File: config.mk
export PLATFORM = asap7
export DESIGN_NAME = md_select_sequencer
export DESIGN_NICKNAME = d
export VERILOG_FILES = /design/src/rtl/md_select_sequencer.sv
export SDC_FILE = /design/constraint.sdc
export NUM_CORES = 1
export LEC_CHECK = 0
export BUFFER_PORTS_ARGS = -buffer_cell BUFx4_ASAP7_75t_R
export CAP_MARGIN = 15
export CORE_MARGIN = 1
export CORE_UTILIZATION = 46
export CORNER = BC
export CTS_CLUSTER_SIZE = 30
export DETAILED_ROUTE_END_ITERATION = 16
export GPL_ROUTABILITY_DRIVEN = 0
export PLACE_DENSITY = 0.64
export SLEW_MARGIN = 15
export SYNTH_ARGS = -nofsm -noshare
export SYNTH_HDL_FRONTEND = slang
export SYNTH_SLANG_ARGS = --single-unit
export TNS_END_PERCENT = 50
File: constraint.sdc
# times in ps, capacitances in fF
create_clock -name clk -period 450 [get_ports clk]
set_input_delay 135 -clock clk [delete_from_list [all_inputs] [get_ports clk]]
set_output_delay 135 -clock clk [all_outputs]
set_load 0.5 [all_outputs]
File: src/rtl/md_select_sequencer.sv
// Mega Drive six-button select sequencer: synchronizes TH (p7), tracks the protocol phase, restarts it on inactivity.
// Optional `MODE_LOCK_EN: latch three-button compatibility mode from md at reset release.
module md_select_sequencer #(
   parameter int TIMEOUT_CYCLES = 30000,
   parameter int SYNC_STAGES    = 2
) (
   input  logic       clk,
   input  logic       rst,
   input  logic       p7,
   input  logic       md,
   output logic       sel,
   output logic [2:0] phase,
   output logic       edge_strobe,
   output logic       timeout_strobe,
   output logic       six_btn
);

   localparam logic [14:0] TIMEOUT_MAX  = 15'(TIMEOUT_CYCLES);
   localparam logic [14:0] TIMEOUT_LAST = 15'(TIMEOUT_CYCLES - 1);

   logic [SYNC_STAGES-1:0] sync_q;
   logic                   sel_d;
   logic [14:0]            idle_cnt;
   logic                   edge_det;

   assign sel      = sync_q[SYNC_STAGES-1];
   assign edge_det = (sel != sel_d);

   always_ff @(posedge clk) begin
      if (rst) begin
         sync_q         <= '1;
         sel_d          <= 1'b1;
         phase          <= 3'd0;
         edge_strobe    <= 1'b0;
         timeout_strobe <= 1'b0;
         idle_cnt       <= 15'd0;
      end else begin
         sync_q <= {sync_q[SYNC_STAGES-2:0], p7};
         sel_d  <= sel;
         // NOTE: strobes default low with <= so a later branch in this block overrides the default cleanly.
         edge_strobe    <= 1'b0;
         timeout_strobe <= 1'b0;
         if (edge_det) begin
            edge_strobe <= 1'b1;
            idle_cnt    <= 15'd0;
            if (six_btn)
               phase <= phase + 3'd1;
            else
               phase <= {2'b00, ~sel};
         end else if (idle_cnt == TIMEOUT_LAST) begin
            // Inactivity: restart the phase and park the counter until the next edge.
            timeout_strobe <= 1'b1;
            phase          <= {2'b00, ~sel};
            idle_cnt       <= TIMEOUT_MAX;
         end else if (idle_cnt != TIMEOUT_MAX) begin
            idle_cnt <= idle_cnt + 15'd1;
         end
      end
   end

`ifdef MODE_LOCK_EN
   logic mode_locked;

   always_ff @(posedge clk) begin
      if (rst) begin
         six_btn     <= 1'b1;
         mode_locked <= 1'b0;
      end else if (!mode_locked) begin
         six_btn     <= md;
         mode_locked <= 1'b1;
      end
   end
`else
   logic unused_md;
   assign unused_md = md;
   assign six_btn   = 1'b1;
`endif

endmodule

File: asap7_excerpts/config.mk
# Some lines of asap7/config.mk
# The design's config.mk overrides what is set with ?=.
export DONT_USE_CELLS          = *x1p*_ASAP7* *xp*_ASAP7*
export DONT_USE_CELLS          += SDF* ICG*
export PLACE_DENSITY ?= 0.60
export MIN_ROUTING_LAYER       ?= M2
export MIN_CLK_ROUTING_LAYER   ?= M4
export MAX_ROUTING_LAYER       ?= M7
File: asap7_excerpts/tech.lef
# Some lines of asap7/lef/asap7_tech_1x_201209.lef
LAYER M1
  TYPE ROUTING ;
  DIRECTION VERTICAL ;
  PITCH 0.036 ;
  WIDTH 0.018 ;
END M1
LAYER M2
  TYPE ROUTING ;
  DIRECTION HORIZONTAL ;
  WIDTH 0.018 ;
  PITCH 0.045 0.036 ;
END M2
LAYER M3
  TYPE ROUTING ;
  DIRECTION VERTICAL ;
  PITCH 0.036 ;
  WIDTH 0.018 ;
END M3
LAYER M4
  TYPE ROUTING ;
  DIRECTION HORIZONTAL ;
  PITCH 0.048 ;
  WIDTH 0.024 ;
END M4
LAYER M5
  TYPE ROUTING ;
  DIRECTION VERTICAL ;
  PITCH 0.048 ;
  WIDTH 0.024 ;
END M5
LAYER M6
  TYPE ROUTING ;
  DIRECTION HORIZONTAL ;
  PITCH 0.064 ;
  WIDTH 0.032 ;
END M6
LAYER M7
  TYPE ROUTING ;
  DIRECTION VERTICAL ;
  PITCH 0.064 ;
  WIDTH 0.032 ;
  TYPE ROUTING ;
  DIRECTION VERTICAL ;
END M7
# Some lines of asap7/lef/asap7sc7p5t_28_R_1x_220121a.lef
SITE asap7sc7p5t
  CLASS CORE ;
  SIZE 0.054 BY 0.270 ;
END asap7sc7p5t
File: asap7_excerpts/setRC.tcl
# Some lines of asap7/setRC.tcl
# Resistance in kohm and capacitance in fF, per um of wire. Final timing uses extracted values instead.
set_layer_rc -layer M2 -resistance 4.62311E-02 -capacitance 1.84542E-01
set_layer_rc -layer M3 -resistance 3.63251E-02 -capacitance 1.53955E-01
set_layer_rc -layer M4 -resistance 2.03083E-02 -capacitance 1.89434E-01
set_layer_rc -layer M5 -resistance 1.93005E-02 -capacitance 1.71593E-01
set_layer_rc -layer M6 -resistance 1.18619E-02 -capacitance 1.76146E-01
set_layer_rc -layer M7 -resistance 1.25311E-02 -capacitance 1.47030E-01
set_wire_rc -signal -resistance 3.23151E-02 -capacitance 1.73323E-01
set_wire_rc -clock -resistance 5.13971E-02 -capacitance 1.44549E-01
File: asap7_excerpts/cells.lib
/* An excerpt, not the whole library; the values are those that the flow read. It holds, for a
   selection of cell families, the type with the most instances after synthesis of the first run.
   Some cells of the worst setup path after layout of the first run are included. Delay tables are
   given for some arcs of that path, cut to the rows and columns near its slews and loads. Units and
   nominal conditions, the same in each file, are given once. Everything else is left out. */
/* asap7/lib/NLDM/asap7sc7p5t_INVBUF_RVT_FF_nldm_220122.lib.gz */
library (asap7sc7p5t_INVBUF_RVT_FF_nldm_211120) {
  delay_model : table_lookup;
  capacitive_load_unit (1,ff);
  leakage_power_unit : "1pW";
  time_unit : "1ps";
  voltage_unit : "1V";
  nom_temperature : 0;
  nom_voltage : 0.77;
  operating_conditions (PVT_0P77V_0C) {
    process : 1;
    temperature : 0;
    voltage : 0.77;
  }
  lu_table_template (delay_template_7x7_x1) {
    variable_1 : input_net_transition;
    variable_2 : total_output_net_capacitance;
  }
  cell (BUFx4_ASAP7_75t_R) {
    area : 0.10206;
    pin (Y) {
      direction : output;
      function : "A";
      timing () {
        related_pin : "A";
        timing_sense : positive_unate;
        timing_type : combinational;
        cell_rise (delay_template_7x7_x1) {
          index_1 ("10, 20, 40, 80");
          index_2 ("2.88, 5.76");
          values ( \
            "19.4929, 22.2241", \
            "22.6094, 25.2545", \
            "27.7883, 30.476", \
            "34.7753, 37.6131" \
          );
        }
      }
    }
    pin (A) {
      direction : input;
      capacitance : 0.581966;
    }
  }
  cell (INVx1_ASAP7_75t_R) {
    area : 0.04374;
    leakage_power () {
      value : 32.6162;
    }
    pin (Y) {
      direction : output;
      function : "!A";
      timing () {
        related_pin : "A";
        timing_sense : negative_unate;
        timing_type : combinational;
        cell_rise (delay_template_7x7_x1) {
          index_1 ("10, 20, 40, 80");
          index_2 ("1.44, 2.88, 5.76");
          values ( \
            "8.77241, 12.5882, 20.1878", \
            "11.5546, 16.0743, 23.6779", \
            "15.3862, 21.4407, 30.6086", \
            "20.7902, 28.861, 41.2033" \
          );
        }
      }
    }
    pin (A) {
      direction : input;
      capacitance : 0.683716;
    }
  }
}
/* asap7/lib/NLDM/asap7sc7p5t_SIMPLE_RVT_FF_nldm_211120.lib.gz */
library (asap7sc7p5t_SIMPLE_RVT_FF_nldm_250407) {
  cell (AND3x1_ASAP7_75t_R) {
    area : 0.08748;
    cell_leakage_power : 64.4823;
    leakage_power () {
      value : 64.4823;
    }
    pin (Y) {
      direction : output;
      function : "(A * B * C)";
    }
    pin (A) {
      direction : input;
      capacitance : 0.653322;
    }
    pin (B) {
      direction : input;
      capacitance : 0.612447;
    }
    pin (C) {
      direction : input;
      capacitance : 0.645417;
    }
  }
  cell (NAND2x1_ASAP7_75t_R) {
    area : 0.08748;
    cell_leakage_power : 73.0228;
    leakage_power () {
      value : 73.0228;
    }
    pin (Y) {
      direction : output;
      function : "(!A) + (!B)";
    }
    pin (A) {
      direction : input;
      capacitance : 1.07898;
    }
    pin (B) {
      direction : input;
      capacitance : 1.08055;
    }
  }
  cell (OR3x1_ASAP7_75t_R) {
    area : 0.08748;
    cell_leakage_power : 72.8067;
    leakage_power () {
      value : 72.8067;
    }
    pin (Y) {
      direction : output;
      function : "(A) + (B) + (C)";
    }
    pin (A) {
      direction : input;
      capacitance : 0.653695;
    }
    pin (B) {
      direction : input;
      capacitance : 0.613187;
    }
    pin (C) {
      direction : input;
      capacitance : 0.646268;
    }
  }
}
/* asap7/lib/NLDM/asap7sc7p5t_SEQ_RVT_FF_nldm_220123.lib */
library (asap7sc7p5t_SEQ_RVT_FF_nldm_220123) {
  lu_table_template (delay_template_7x7) {
    variable_1 : input_net_transition;
    variable_2 : total_output_net_capacitance;
  }
  cell (DFFHQNx1_ASAP7_75t_R) {
    area : 0.2916;
    leakage_power () {
      value : 150.698;
    }
    pin (QN) {
      direction : output;
      function : "IQN";
      timing () {
        related_pin : "CLK";
        timing_sense : non_unate;
        timing_type : rising_edge;
        cell_fall (delay_template_7x7) {
          index_1 ("20, 40");
          index_2 ("5.76, 11.52");
          values ( \
            "54.6668, 69.46", \
            "58.5865, 73.3693" \
          );
        }
      }
    }
    pin (CLK) {
      direction : input;
      capacitance : 0.52201;
    }
    pin (D) {
      direction : input;
      capacitance : 0.62135;
    }
    ff (IQN,IQNN) {
      clocked_on : "CLK";
      next_state : "!D";
    }
  }
}
## The excerpt's cells in the synthesized netlist of the first run

Instances and area:

| cell type | count | area (sq um) |
|---|---|---|
| DFFHQNx1 | 23 | 6.707 |
| INVx1 | 20 | 0.875 |
| AND3x1 | 11 | 0.962 |
| NAND2x1 | 10 | 0.875 |
| OR3x1 | 6 | 0.525 |
| types not in the excerpt (24) | 55 | 6.240 |
| all cells | 125 | 16.184 |

## Slew, load and delay along the final worst setup path of the first run

With extracted wires. A load is pins plus wire; the timer also models wire resistance, so a delay can differ from the table's value at that load.

- Path type: register to output
- Launch clock arrival: 36.0 ps

Arc by arc:

| cell type | timing arc | transitions | input wire delay (ps) | input slew (ps) | load (fF) | cell delay (ps) |
|---|---|---|---|---|---|---|
| DFFHQNx1 | CLK -> QN | rise -> fall | 0.0 | 30.5 | 5.80 | 56.5 |
| INVx1 | A -> Y | fall -> rise | 0.5 | 39.5 | 2.05 | 17.8 |
| BUFx4 | A -> Y | rise -> rise | 0.1 | 22.2 | 0.64 | 21.1 |

- Data arrival time: 132.1 ps
- Required time: 315.0 ps
- Setup slack: 182.9 ps

==> summary.txt, run 1 <==
Outcome
  • Outcome: completed

Clock network
  • CTS hold repair buffers: 0
  • Total CTS buffers: 3
  • CTS sink count: 23
  • Clk Latency, worst-skew pair: 37 ps
  • Root Buffer: BUFx2
  • Clock Pin Slew Worst Setup and Hold Paths: 31 ps
  • # H-tree levels: 1
  • Post-CTS sizing: 0
  • CTS tree: built
  • CTS Buffer Depth: 2
  • Post-CTS setup buffers: 0

Floorplan
  • Core region area: 33.4 um2
  • Full die area: 62.9 um2
  • Die height: 7.93 um
  • Row cnt: 21
  • Die Wd: 7.93 um
  • Initial core utilization: 48.5%
  • # IOs: 11

Power and ir drop
  • Total power: 0.140 mW
  • Peak supply drop: 3.51 mV
  • P per Cell Area: 7670 nW/um2
  • Pleak: 11.0 nW

Finish
  • Fin cells: 174
  • Final net count: 137
  • Register area: 6.71 um2
  • Number of fill cells in the layout: 175
  • Multi-input gate area: 8.18 um2
  • Final core utilization: 54.8%
  • Layout area overhead: 13.1%
  • Post-route cell area: 18.3 um2
  • Share of layout cells above drive strength 1: 26.5%
  • Antenna diode count: 0

Timing
  • Final setup fails: 0
  • Final Critical Period: 267 ps
  • RSZ-0062 raised after global routing: no
  • Setup Skew: 3.67 ps
  • Tcrit/Tclk final: 59.4%
  • Final WS setup: 183 ps
  • Worst Tran Pin Value: 56.5 ps
  • Max Freq: 3740 MHz
  • Final max-slew violation count: 0
  • Setup TNS: 0 ps
  • WHS: 32.2 ps
  • Max-Slew Margin vs Limit: 82.3%
  • Final Hold Fails: 0

Yosys
  • Synth area leader: DFFHQNx1
  • Simple-Gate Fraction of Synth Area: 35.7%
  • Most numerous cell in the Yosys netlist: DFFHQNx1
  • Sequential fraction of the synthesis area: 41.4%
  • Ys flop type: DFFHQNx1
  • Cell area after synthesis: 16.2 um2
  • Post-synthesis xor/xnor area fraction: 5.05%
  • Post-synth cell types: 29
  • Synthesized netlist cell count: 125
  • Complex-gate fraction of the synthesized area: 9.82%
  • Yosys warnings: 1
  • Most area-consuming cells after synthesis: DFFHQNx1, AND3x1, INVx1
  • Synth top area share: 41.4%
  • Largest family of logic cells by synthesized area: simple AND/OR/NAND/NOR gates
  • Synthesized Nets: 129
  • Post-synthesis adder-cell area fraction: 0%
  • Number of synthesized register bits: 23
  • Ys async rst share: 0%
  • Post-Syn Area per Cell: 0.129 um2
  • Top cells by count, synth: DFFHQNx1, INVx1, AND3x1

Place
  • DP Worst Slack: 165 ps
  • DP HPWL: 171 um
  • Area of placed instances: 17.8 um2
  • DP Cell Count: 170
  • PortBufs: 8

Worst setup path
  • Nature of the critical path endpoint: output port
  • R2r worst-path depth: 4
  • Worst Path Max Fanout: 7
  • CP Data Arrival Time: 132 ps
  • Critical Path RT: 315 ps
  • CP Launch Type: register
  • Crit Path Class: register to output port

Drt
  • DRC: 0
  • First DRT Iteration DRCs: 33
  • WL/cell: 1.34 um
  • Via-per-instance ratio: 6.05
  • Post-Route WL: 233 um
  • Pre-Repair DR Iteration Count: 2
  • Via Count: 1052
  • Routed Antenna Nets: 0

Global routing
  • First-pass GRT wire length: 416 um
  • Pin count of the biggest net entering global routing: 14
  • Vias in the first global route: 993
  • GRT overflow: 0
  • GRT Util Overall: 5.25%

Hold path
  • Cells on Worst Hold Path: 1
  • Worst Hold Class: register to register

Job
  • Max Cap Viol: 0
==> critical path, cell delays in order, from the launching register on <==
cell      delay (ps)
DFFHQNx1          56
INVx1             18
BUFx4             21
==> metal layers <==
| layer | vias to the layer above | track usage [%] | wire (um) |
|---|---|---|---|
| M1 | 444 | - | - |
| M2 | 568 | 11.7 | 99 |
| M3 | 29 | 10.0 | 111 |
| M4 | 11 | 1.72 | 13 |
| M5 | 0 | 2.29 | 7 |
| M6 | 0 | 0 | 0 |
| M7 | - | 0 | 0 |
==> flip-flops by register name (all words and copies together), names as in the netlist <==
signal          count
idle_cnt           15
phase               3
sync_q              2
edge_strobe         1
sel_d               1
timeout_strobe      1
==> final timing paths <==
check        slack (ps)                startpoint                        end
max reg2reg         254  idle_cnt[0]$_SDFFE_PP0P_  idle_cnt[12]$_SDFFE_PP0P_
max                 183     phase[0]$_SDFFE_PP0P_                   phase[0]
min                  32      sync_q[0]$_SDFF_PP1_       sync_q[1]$_SDFF_PP1_
min reg2reg          32      sync_q[0]$_SDFF_PP1_       sync_q[1]$_SDFF_PP1_
==> cells by family (layout without fill, tap and decap cells) <==
| logic type | after synthesis | after routing |
|---|---|---|
| simple gates | 59 | 59 |
| compound gates | 12 | 12 |
| xor+xnor | 5 | 5 |
| flops | 23 | 23 |
| other cells | 1 | 1 |
| buf+inv | 25 | 32 |
==> final cells by class <==
cell class | instances | area share (%)
multi-input combinational | 76 | 44.7
clock buffer | 4 | 2.47
inverter | 20 | 4.78
tap | 42 | 6.69
tie | 1 | 0.239
sequential | 23 | 36.7
timing repair buffer | 8 | 4.46
==> cells in the final DEF, fill, tap and decap left out, drive strengths merged, types with 2 or more instances in the layout <==
| master | n |
|---|---|
| OR5 | 3 |
| OAI21 | 4 |
| OR3 | 9 |
| DFFHQN | 23 |
| AND2 | 4 |
| AND4 | 7 |
| BUF | 12 |
| NAND2 | 10 |
| OR4 | 8 |
| XNOR2 | 3 |
| AND3 | 11 |
| XOR2 | 2 |
| OA211 | 4 |
| INV | 20 |
| NOR2 | 2 |
| OR2 | 3 |
==> power breakdown <==
part           switching, mW  internal (mW)  total (mW)
Clock                 0.0248         0.0242      0.0490
Combinational        0.00408        0.00558     0.00967
Sequential           0.00284         0.0788      0.0816
Power figures use the tool's default switching activity.
==> run 2, diff against run 1 <==
Clock period 450 ps to 280 ps, I/O delays scaled along.
==> summary.txt, run 2 (synthesized netlist as in run 1, its figures left out) <==
Finish
  • Final net count: 138 (+0.73%)
  • Layout area overhead: 13.6%
  • Regs by FF count: idle_cnt x15, phase x3, sync_q x2
  • Share of layout cells above drive strength 1: 27.1% (+0.55 points)
  • Commonest non-fill, non-tap cell in the layout: DFFHQNx1
  • Largest register FFs: 15 (unchanged)
  • Number of fill cells in the layout: 189 (+8.0%)
  • Fin cells: 175 (+0.57%)
  • Most frequent cells in the layout: DFFHQNx1, INVx1, AND3x1
  • Antenna diode count: 0 (unchanged)
  • Largest reg by FF count: idle_cnt

Clock network
  • CTS tree: built
  • CTS sink count: 23 (unchanged)
  • Clk Latency, worst-skew pair: 36 ps (about the same)
  • # H-tree levels: 1 (unchanged)
  • CTS Buffer Depth: 2 (unchanged)
  • Root Buffer: BUFx2
  • Clock Pin Slew Worst Setup and Hold Paths: 29 ps (about the same)
  • CTS hold repair buffers: 0 (unchanged)
  • Total CTS buffers: 3 (unchanged)
  • Post-CTS sizing: 0 (unchanged)
  • Post-CTS setup buffers: 0 (unchanged)

Global routing
  • GRT overflow: 0 (unchanged)
  • GRT Util Overall: 5.03% (-0.22 points)
  • Vias in the first global route: 983 (-1.0%)
  • First-pass GRT wire length: 396 um (-4.8%)
  • Pin count of the biggest net entering global routing: 14 (unchanged)

Outcome
  • Outcome: completed

Floorplan
  • Row cnt: 21 (unchanged)
  • Initial core utilization: 48.5% (unchanged)
  • Die height: 7.93 um (unchanged)
  • Core region area: 33.4 um2 (unchanged)
  • Die Wd: 7.93 um (unchanged)
  • Full die area: 62.9 um2 (unchanged)
  • # IOs: 11 (unchanged)

Worst setup path
  • Critical Path RT: 196 ps (-119 ps)
  • Nature of the critical path endpoint: output port
  • CP Data Arrival Time: 131 ps (about the same)
  • Worst Path Max Fanout: 7 (unchanged)
  • Crit Path Class: register to output port
  • CP Launch Type: register

Drt
  • Routed Antenna Nets: 0 (unchanged)
  • WL/cell: 1.33 um (-1.0%)
  • DR WL M4: 13 um (unchanged)
  • M3 Routed Length: 113 um (+1.8%)
  • Pre-Repair DR Iteration Count: 4 (+2)
  • Via-per-instance ratio: 5.83 (-3.5%)
  • DRT M2 WL: 101 um (+2.0%)
  • DRC: 0 (unchanged)
  • Post-Route WL: 232 um (-0.43%)
  • Via Count: 1021 (-2.9%)
  • First DRT Iteration DRCs: 23 (-30%)

Timing
  • Final Hold Fails: 0 (unchanged)
  • Max-Slew Margin vs Limit: 84.7% (+2.3 points)
  • Final setup fails: 0 (unchanged)
  • Setup Skew: 2.96 ps (-0.713 ps)
  • Worst Tran Pin Value: 49.0 ps (-7.48 ps)
  • RSZ-0062 raised after global routing: no
  • Final Critical Period: 215 ps
  • Tcrit/Tclk final: 76.9%
  • Max Freq: 4650 MHz
  • Setup TNS: 0 ps (unchanged)
  • Final max-slew violation count: 0 (unchanged)

Power and ir drop
  • P per Cell Area: 12200 nW/um2 (+59%)
  • Peak supply drop: 8.41 mV (+140%)
  • Total power: 0.224 mW (+60%)
  • Pleak: 11.0 nW (+0.59%)

Place
  • DP HPWL: 177 um (+3.3%)
  • DP Cell Count: 171 (+0.59%)
  • PortBufs: 8 (unchanged)

Hold path
  • Worst Hold Class: register to register

Job
  • Max Cap Viol: 0 (unchanged)
-- run 2: changes by cell type in the layout (fill, tap and decap cells not counted) --
cell and change:
BUFx3 +1
-- run 2: routing by layer --
| layer | global-route usage [%] | share of wire (%) |
|---|---|---|
| M2 | 11.0 | 44 |
| M3 | 9.94 | 49 |
| M4 | 1.65 | 5.6 |
| M5 | 2.00 | 1.7 |
| M6 | 0 | 0 |
| M7 | 0 | 0 |
-- run 2: worst paths after layout --
path                                  from                   endpoint  slack, ps  cells past startpoint
setup / recovery     phase[0]$_SDFFE_PP0P_                   phase[0]         65                      2
hold reg to reg       sync_q[0]$_SDFF_PP1_       sync_q[1]$_SDFF_PP1_         32                      1
setup reg to reg  idle_cnt[0]$_SDFFE_PP0P_  idle_cnt[12]$_SDFFE_PP0P_         84                      4
hold / removal        sync_q[0]$_SDFF_PP1_       sync_q[1]$_SDFF_PP1_         32                      1
-- run 2: final cells by class --
| type | count | area [um2] | share of cell area (%) |
|---|---|---|---|
| tap | 42 | 1.22 | 6.66 |
| timing repair buffer | 9 | 0.904 | 4.92 |
| tie | 1 | 0.0437 | 0.238 |
| inverter | 20 | 0.875 | 4.76 |
| sequential | 23 | 6.71 | 36.5 |
| multi-input combinational | 76 | 8.18 | 44.5 |
| clock buffer | 4 | 0.452 | 2.46 |
-- run 2: stage by stage --
step | cell area, um2 | utilization [%] | hold WS, ps | setup WS [ps]
after floorplan | 16.2 | - | 30.4 | 92.3
after global placement | 17.9 | 53.7 | 30.7 | 72.8
after detailed placement | 17.9 | 53.7 | 31.0 | 72.6
after CTS | 18.4 | 55.1 | 32.3 | 63.8
after global routing | 18.4 | 55.1 | 33.6 | 58.7
final | 18.4 | 55.1 | 31.9 | 64.8
-- run 2: worst max-delay path, cell delays in order, from the launching register on --
cell	delay, ps
DFFHQNx1	56
INVx1	18
BUFx4	21
-- run 2: where the power goes --
group          internal, mW  switching, mW
Sequential            0.127        0.00452
Clock                0.0389         0.0382
Combinational       0.00932        0.00661
==> run 3, diff against run 2 <==
Settings changed: ABC_AREA set to 1.
Clock period 280 ps to 210 ps, I/O delays scaled along.
==> summary.txt, run 3 <==
Timing
  • Final Hold Fails: 0 (unchanged)
  • Max Freq: 5380 MHz
  • Tcrit/Tclk final: 88.5%
  • Worst Tran Pin Value: 54.4 ps (+5.35 ps)
  • Final WS setup: 24.2 ps (-40.6 ps)
  • Final setup fails: 0 (unchanged)
  • Final Critical Period: 186 ps
  • RSZ-0062 raised after global routing: no
  • Setup Skew: 3.18 ps (+0.222 ps)
  • Final max-slew violation count: 0 (unchanged)
  • Max-Slew Margin vs Limit: 83.0% (-1.7 points)
  • Setup TNS: 0 ps (unchanged)

Power and ir drop
  • Peak supply drop: 7.22 mV (-14%)
  • Comb power frac: 7.1% (about the same)
  • Internal power: 0.261 mW (+50%)
  • P_sw: 0.0716 mW (+45%)
  • P per Cell Area: 16300 nW/um2 (+34%)
  • Sequential power share: 51.5% (-7.0 points)
  • Sw frac: 21.5% (-0.50 points)
  • Clock Power Share: 41.4% (+7.0 points)
  • Pleak: 12.2 nW (+11%)

Clock network
  • CTS sink count: 23 (unchanged)
  • Clock Pin Slew Worst Setup and Hold Paths: 31 ps (+2 ps)
  • # H-tree levels: 1 (unchanged)
  • CTS hold repair buffers: 0 (unchanged)
  • CTS Buffer Depth: 2 (unchanged)
  • Post-CTS sizing: 0 (unchanged)
  • Total CTS buffers: 3 (unchanged)
  • CTS tree: built
  • Clk Latency, worst-skew pair: 37 ps (about the same)
  • Root Buffer: BUFx2
  • Post-CTS setup buffers: 0 (unchanged)

Drt
  • DRT M2 WL: 103 um (+2.0%)
  • Routed Antenna Nets: 0 (unchanged)
  • DRC: 0 (unchanged)
  • First DRT Iteration DRCs: 7 (-70%)
  • Via-per-instance ratio: 5.18 (-11%)
  • M3 Routed Length: 117 um (+3.5%)
  • DR WL M4: 9 um (-31%)
  • Post-Route WL: 236 um (+1.7%)
  • Via Count: 1056 (+3.4%)
  • WL/cell: 1.16 um (-13%)
  • Pre-Repair DR Iteration Count: 2 (-2)

Finish
  • Commonest non-fill, non-tap cell in the layout: INVx1
  • Largest reg by FF count: idle_cnt
  • Largest register FFs: 15 (unchanged)
  • Antenna diode count: 0 (unchanged)
  • Number of fill cells in the layout: 211 (+12%)
  • Register area: 6.71 um2 (unchanged)
  • Multi-input gate area: 9.52 um2 (+16%)
  • Regs by FF count: idle_cnt x15, phase x3, sync_q x2
  • Share of layout cells above drive strength 1: 22.5% (-4.6 points)
  • Final net count: 165 (+20%)
  • Most frequent cells in the layout: INVx1, NAND2x1, DFFHQNx1
  • Layout area overhead: 15.0%

Worst setup path
  • CP Data Arrival Time: 214 ps (+82 ps)
  • CP bufs+invs: 1 (-1)
  • Crit path cell chain: NOR2x1 -> NAND2x2 -> NOR2x1 -> BUFx3 -> NAND3x1 -> NAND2x1 -> AOI21x1
  • Crit path max-delay family: simple AND/OR/NAND/NOR gates
  • Slowest stage delay, CP: 54 ps (about the same)
  • Most frequent CP cell: NOR2x1
  • Nature of the critical path endpoint: register
  • Slowest stage cell on the critical path: DFFHQNx1
  • Critical Path RT: 238 ps (+42 ps)
  • CP Launch Type: register
  • Worst Path Max Fanout: 6 (-1)
  • Crit Path Class: register to register

Yosys
  • Number of synthesized register bits: 23 (unchanged)
  • Sequential fraction of the synthesis area: 37.8% (-3.6 points)
  • Cell area after synthesis: 17.7 um2 (+9.5%)
  • Most numerous cell in the Yosys netlist: INVx1
  • Synth area leader: DFFHQNx1
  • Yosys warnings: 1 (unchanged)
  • Synth top area share: 37.8% (-3.6 points)
  • Post-synthesis adder-cell area fraction: 0.740% (+0.74 points)
  • Complex-gate fraction of the synthesized area: 12.1% (+2.3 points)
  • Largest family of logic cells by synthesized area: simple AND/OR/NAND/NOR gates
  • Post-Syn Area per Cell: 0.119 um2 (-8.1%)
  • Post-synth cell types: 26 (-10%)
  • Synthesized netlist cell count: 149 (+19%)
  • Most area-consuming cells after synthesis: DFFHQNx1, NAND2x1, NOR2x1
  • Top cells by count, synth: INVx1, NAND2x1, DFFHQNx1
  • Post-synthesis xor/xnor area fraction: 1.81% (-3.2 points)
  • Ys flop type: DFFHQNx1
  • Ys async rst share: 0% (unchanged)
  • Simple-Gate Fraction of Synth Area: 39.1% (+3.4 points)
  • Synthesized Nets: 153 (+19%)

Hold path
  • Worst Hold Class: register to register

Place
  • DP Worst Slack: 24.0 ps (-48.6 ps)
  • PortBufs: 8 (unchanged)
  • DP HPWL: 199 um (+12%)

Global routing
  • GRT Util Overall: 4.72% (-0.31 points)
  • Pin count of the biggest net entering global routing: 15 (+1)
  • GRT overflow: 0 (unchanged)
  • Vias in the first global route: 1048 (+6.6%)
  • First-pass GRT wire length: 412 um (+4.0%)

Floorplan
  • Full die area: 67.4 um2 (+7.1%)
  • Row cnt: 22 (+4.8%)
  • Core region area: 36.6 um2 (+9.6%)
  • Die height: 8.21 um (+3.5%)
  • Initial core utilization: 48.5% (about the same)
  • # IOs: 11 (unchanged)
  • Die Wd: 8.21 um (+3.5%)

Outcome
  • Outcome: completed

Job
  • Max Cap Viol: 0 (unchanged)
[run 3: cell count changes after synthesis, moves of 5 or more]
cell / previous run / this run
AND2x2: 3 / 8
NAND2x1: 10 / 24
INVx1: 20 / 25
OR3x1: 6 / 1
NOR2x1: 2 / 20
AOI21x1: 0 / 8
AND4x1: 7 / 1
[run 3: through the flow]
stage | hold WS (ps) | total power, mW | utilization [%] | area (um2) | cells
final | 32.4 | 0.333 | 55.7 | 20.4 | 204
after global routing | 33.7 | 0.340 | 55.7 | 20.4 | 204
after CTS | 32.8 | 0.335 | 55.7 | 20.4 | 204
after detailed placement | 31.5 | 0.202 | 53.9 | 19.7 | 200
after global placement | 30.5 | 0.201 | 53.9 | 19.7 | 200
after floorplan | 30.4 | 0.196 | - | 17.7 | 149
[run 3: area by class of cell]
| class | count | area share, % |
|---|---|---|
| clock buffer | 4 | 3.22 |
| inverter | 26 | 5.79 |
| multi-input combinational | 96 | 46.7 |
| sequential | 23 | 32.9 |
| tap | 44 | 6.29 |
| tie | 1 | 0.215 |
| timing repair buffer | 10 | 4.86 |
[run 3: routing by layer]
| layer | GRT usage (%) | part of all wire (%) | vias up |
|---|---|---|---|
| M4 | 1.17 | 3.8 | 8 |
| M1 | - | - | 477 |
| M3 | 9.06 | 50 | 26 |
| M5 | 1.93 | 2.5 | 0 |
| M7 | 0 | 0 | - |
| M6 | 0 | 0 | 0 |
| M2 | 11.0 | 44 | 545 |
[run 3: worst paths after layout]
| kind | from | end | slack, ps | cells after the start |
|---|---|---|---|---|
| worst max register to register | idle_cnt[2]$_SDFFE_PP0P_ | idle_cnt[12]$_SDFFE_PP0P_ | 24 | 7 |
| worst min-delay path | sync_q[0]$_SDFF_PP1_ | sync_q[1]$_SDFF_PP1_ | 32 | 1 |
| worst min register to register | sync_q[0]$_SDFF_PP1_ | sync_q[1]$_SDFF_PP1_ | 32 | 1 |
| worst max-delay path | idle_cnt[2]$_SDFFE_PP0P_ | idle_cnt[12]$_SDFFE_PP0P_ | 24 | 7 |
[run 3: logic make-up after synthesis]
kind of cell               Yosys count
and+or+nand+nor                     73
adders and majority gates            1
other                                1
xor gates and xnor gates             2
buffers and inverters               29
DFF                                 23
AOI/OAI and AO/OA                   20
[run 3: power by group through the flow]
stage          sequential (mW)  clock (mW)  combinational [mW]
2_1_floorplan            0.178           0              0.0187
3_3_place_gp             0.178           0              0.0234
3_5_place_dp             0.178           0              0.0237
4_1_cts                  0.171       0.140              0.0238
5_1_grt                  0.172       0.144              0.0248
6_report                 0.171       0.138              0.0236
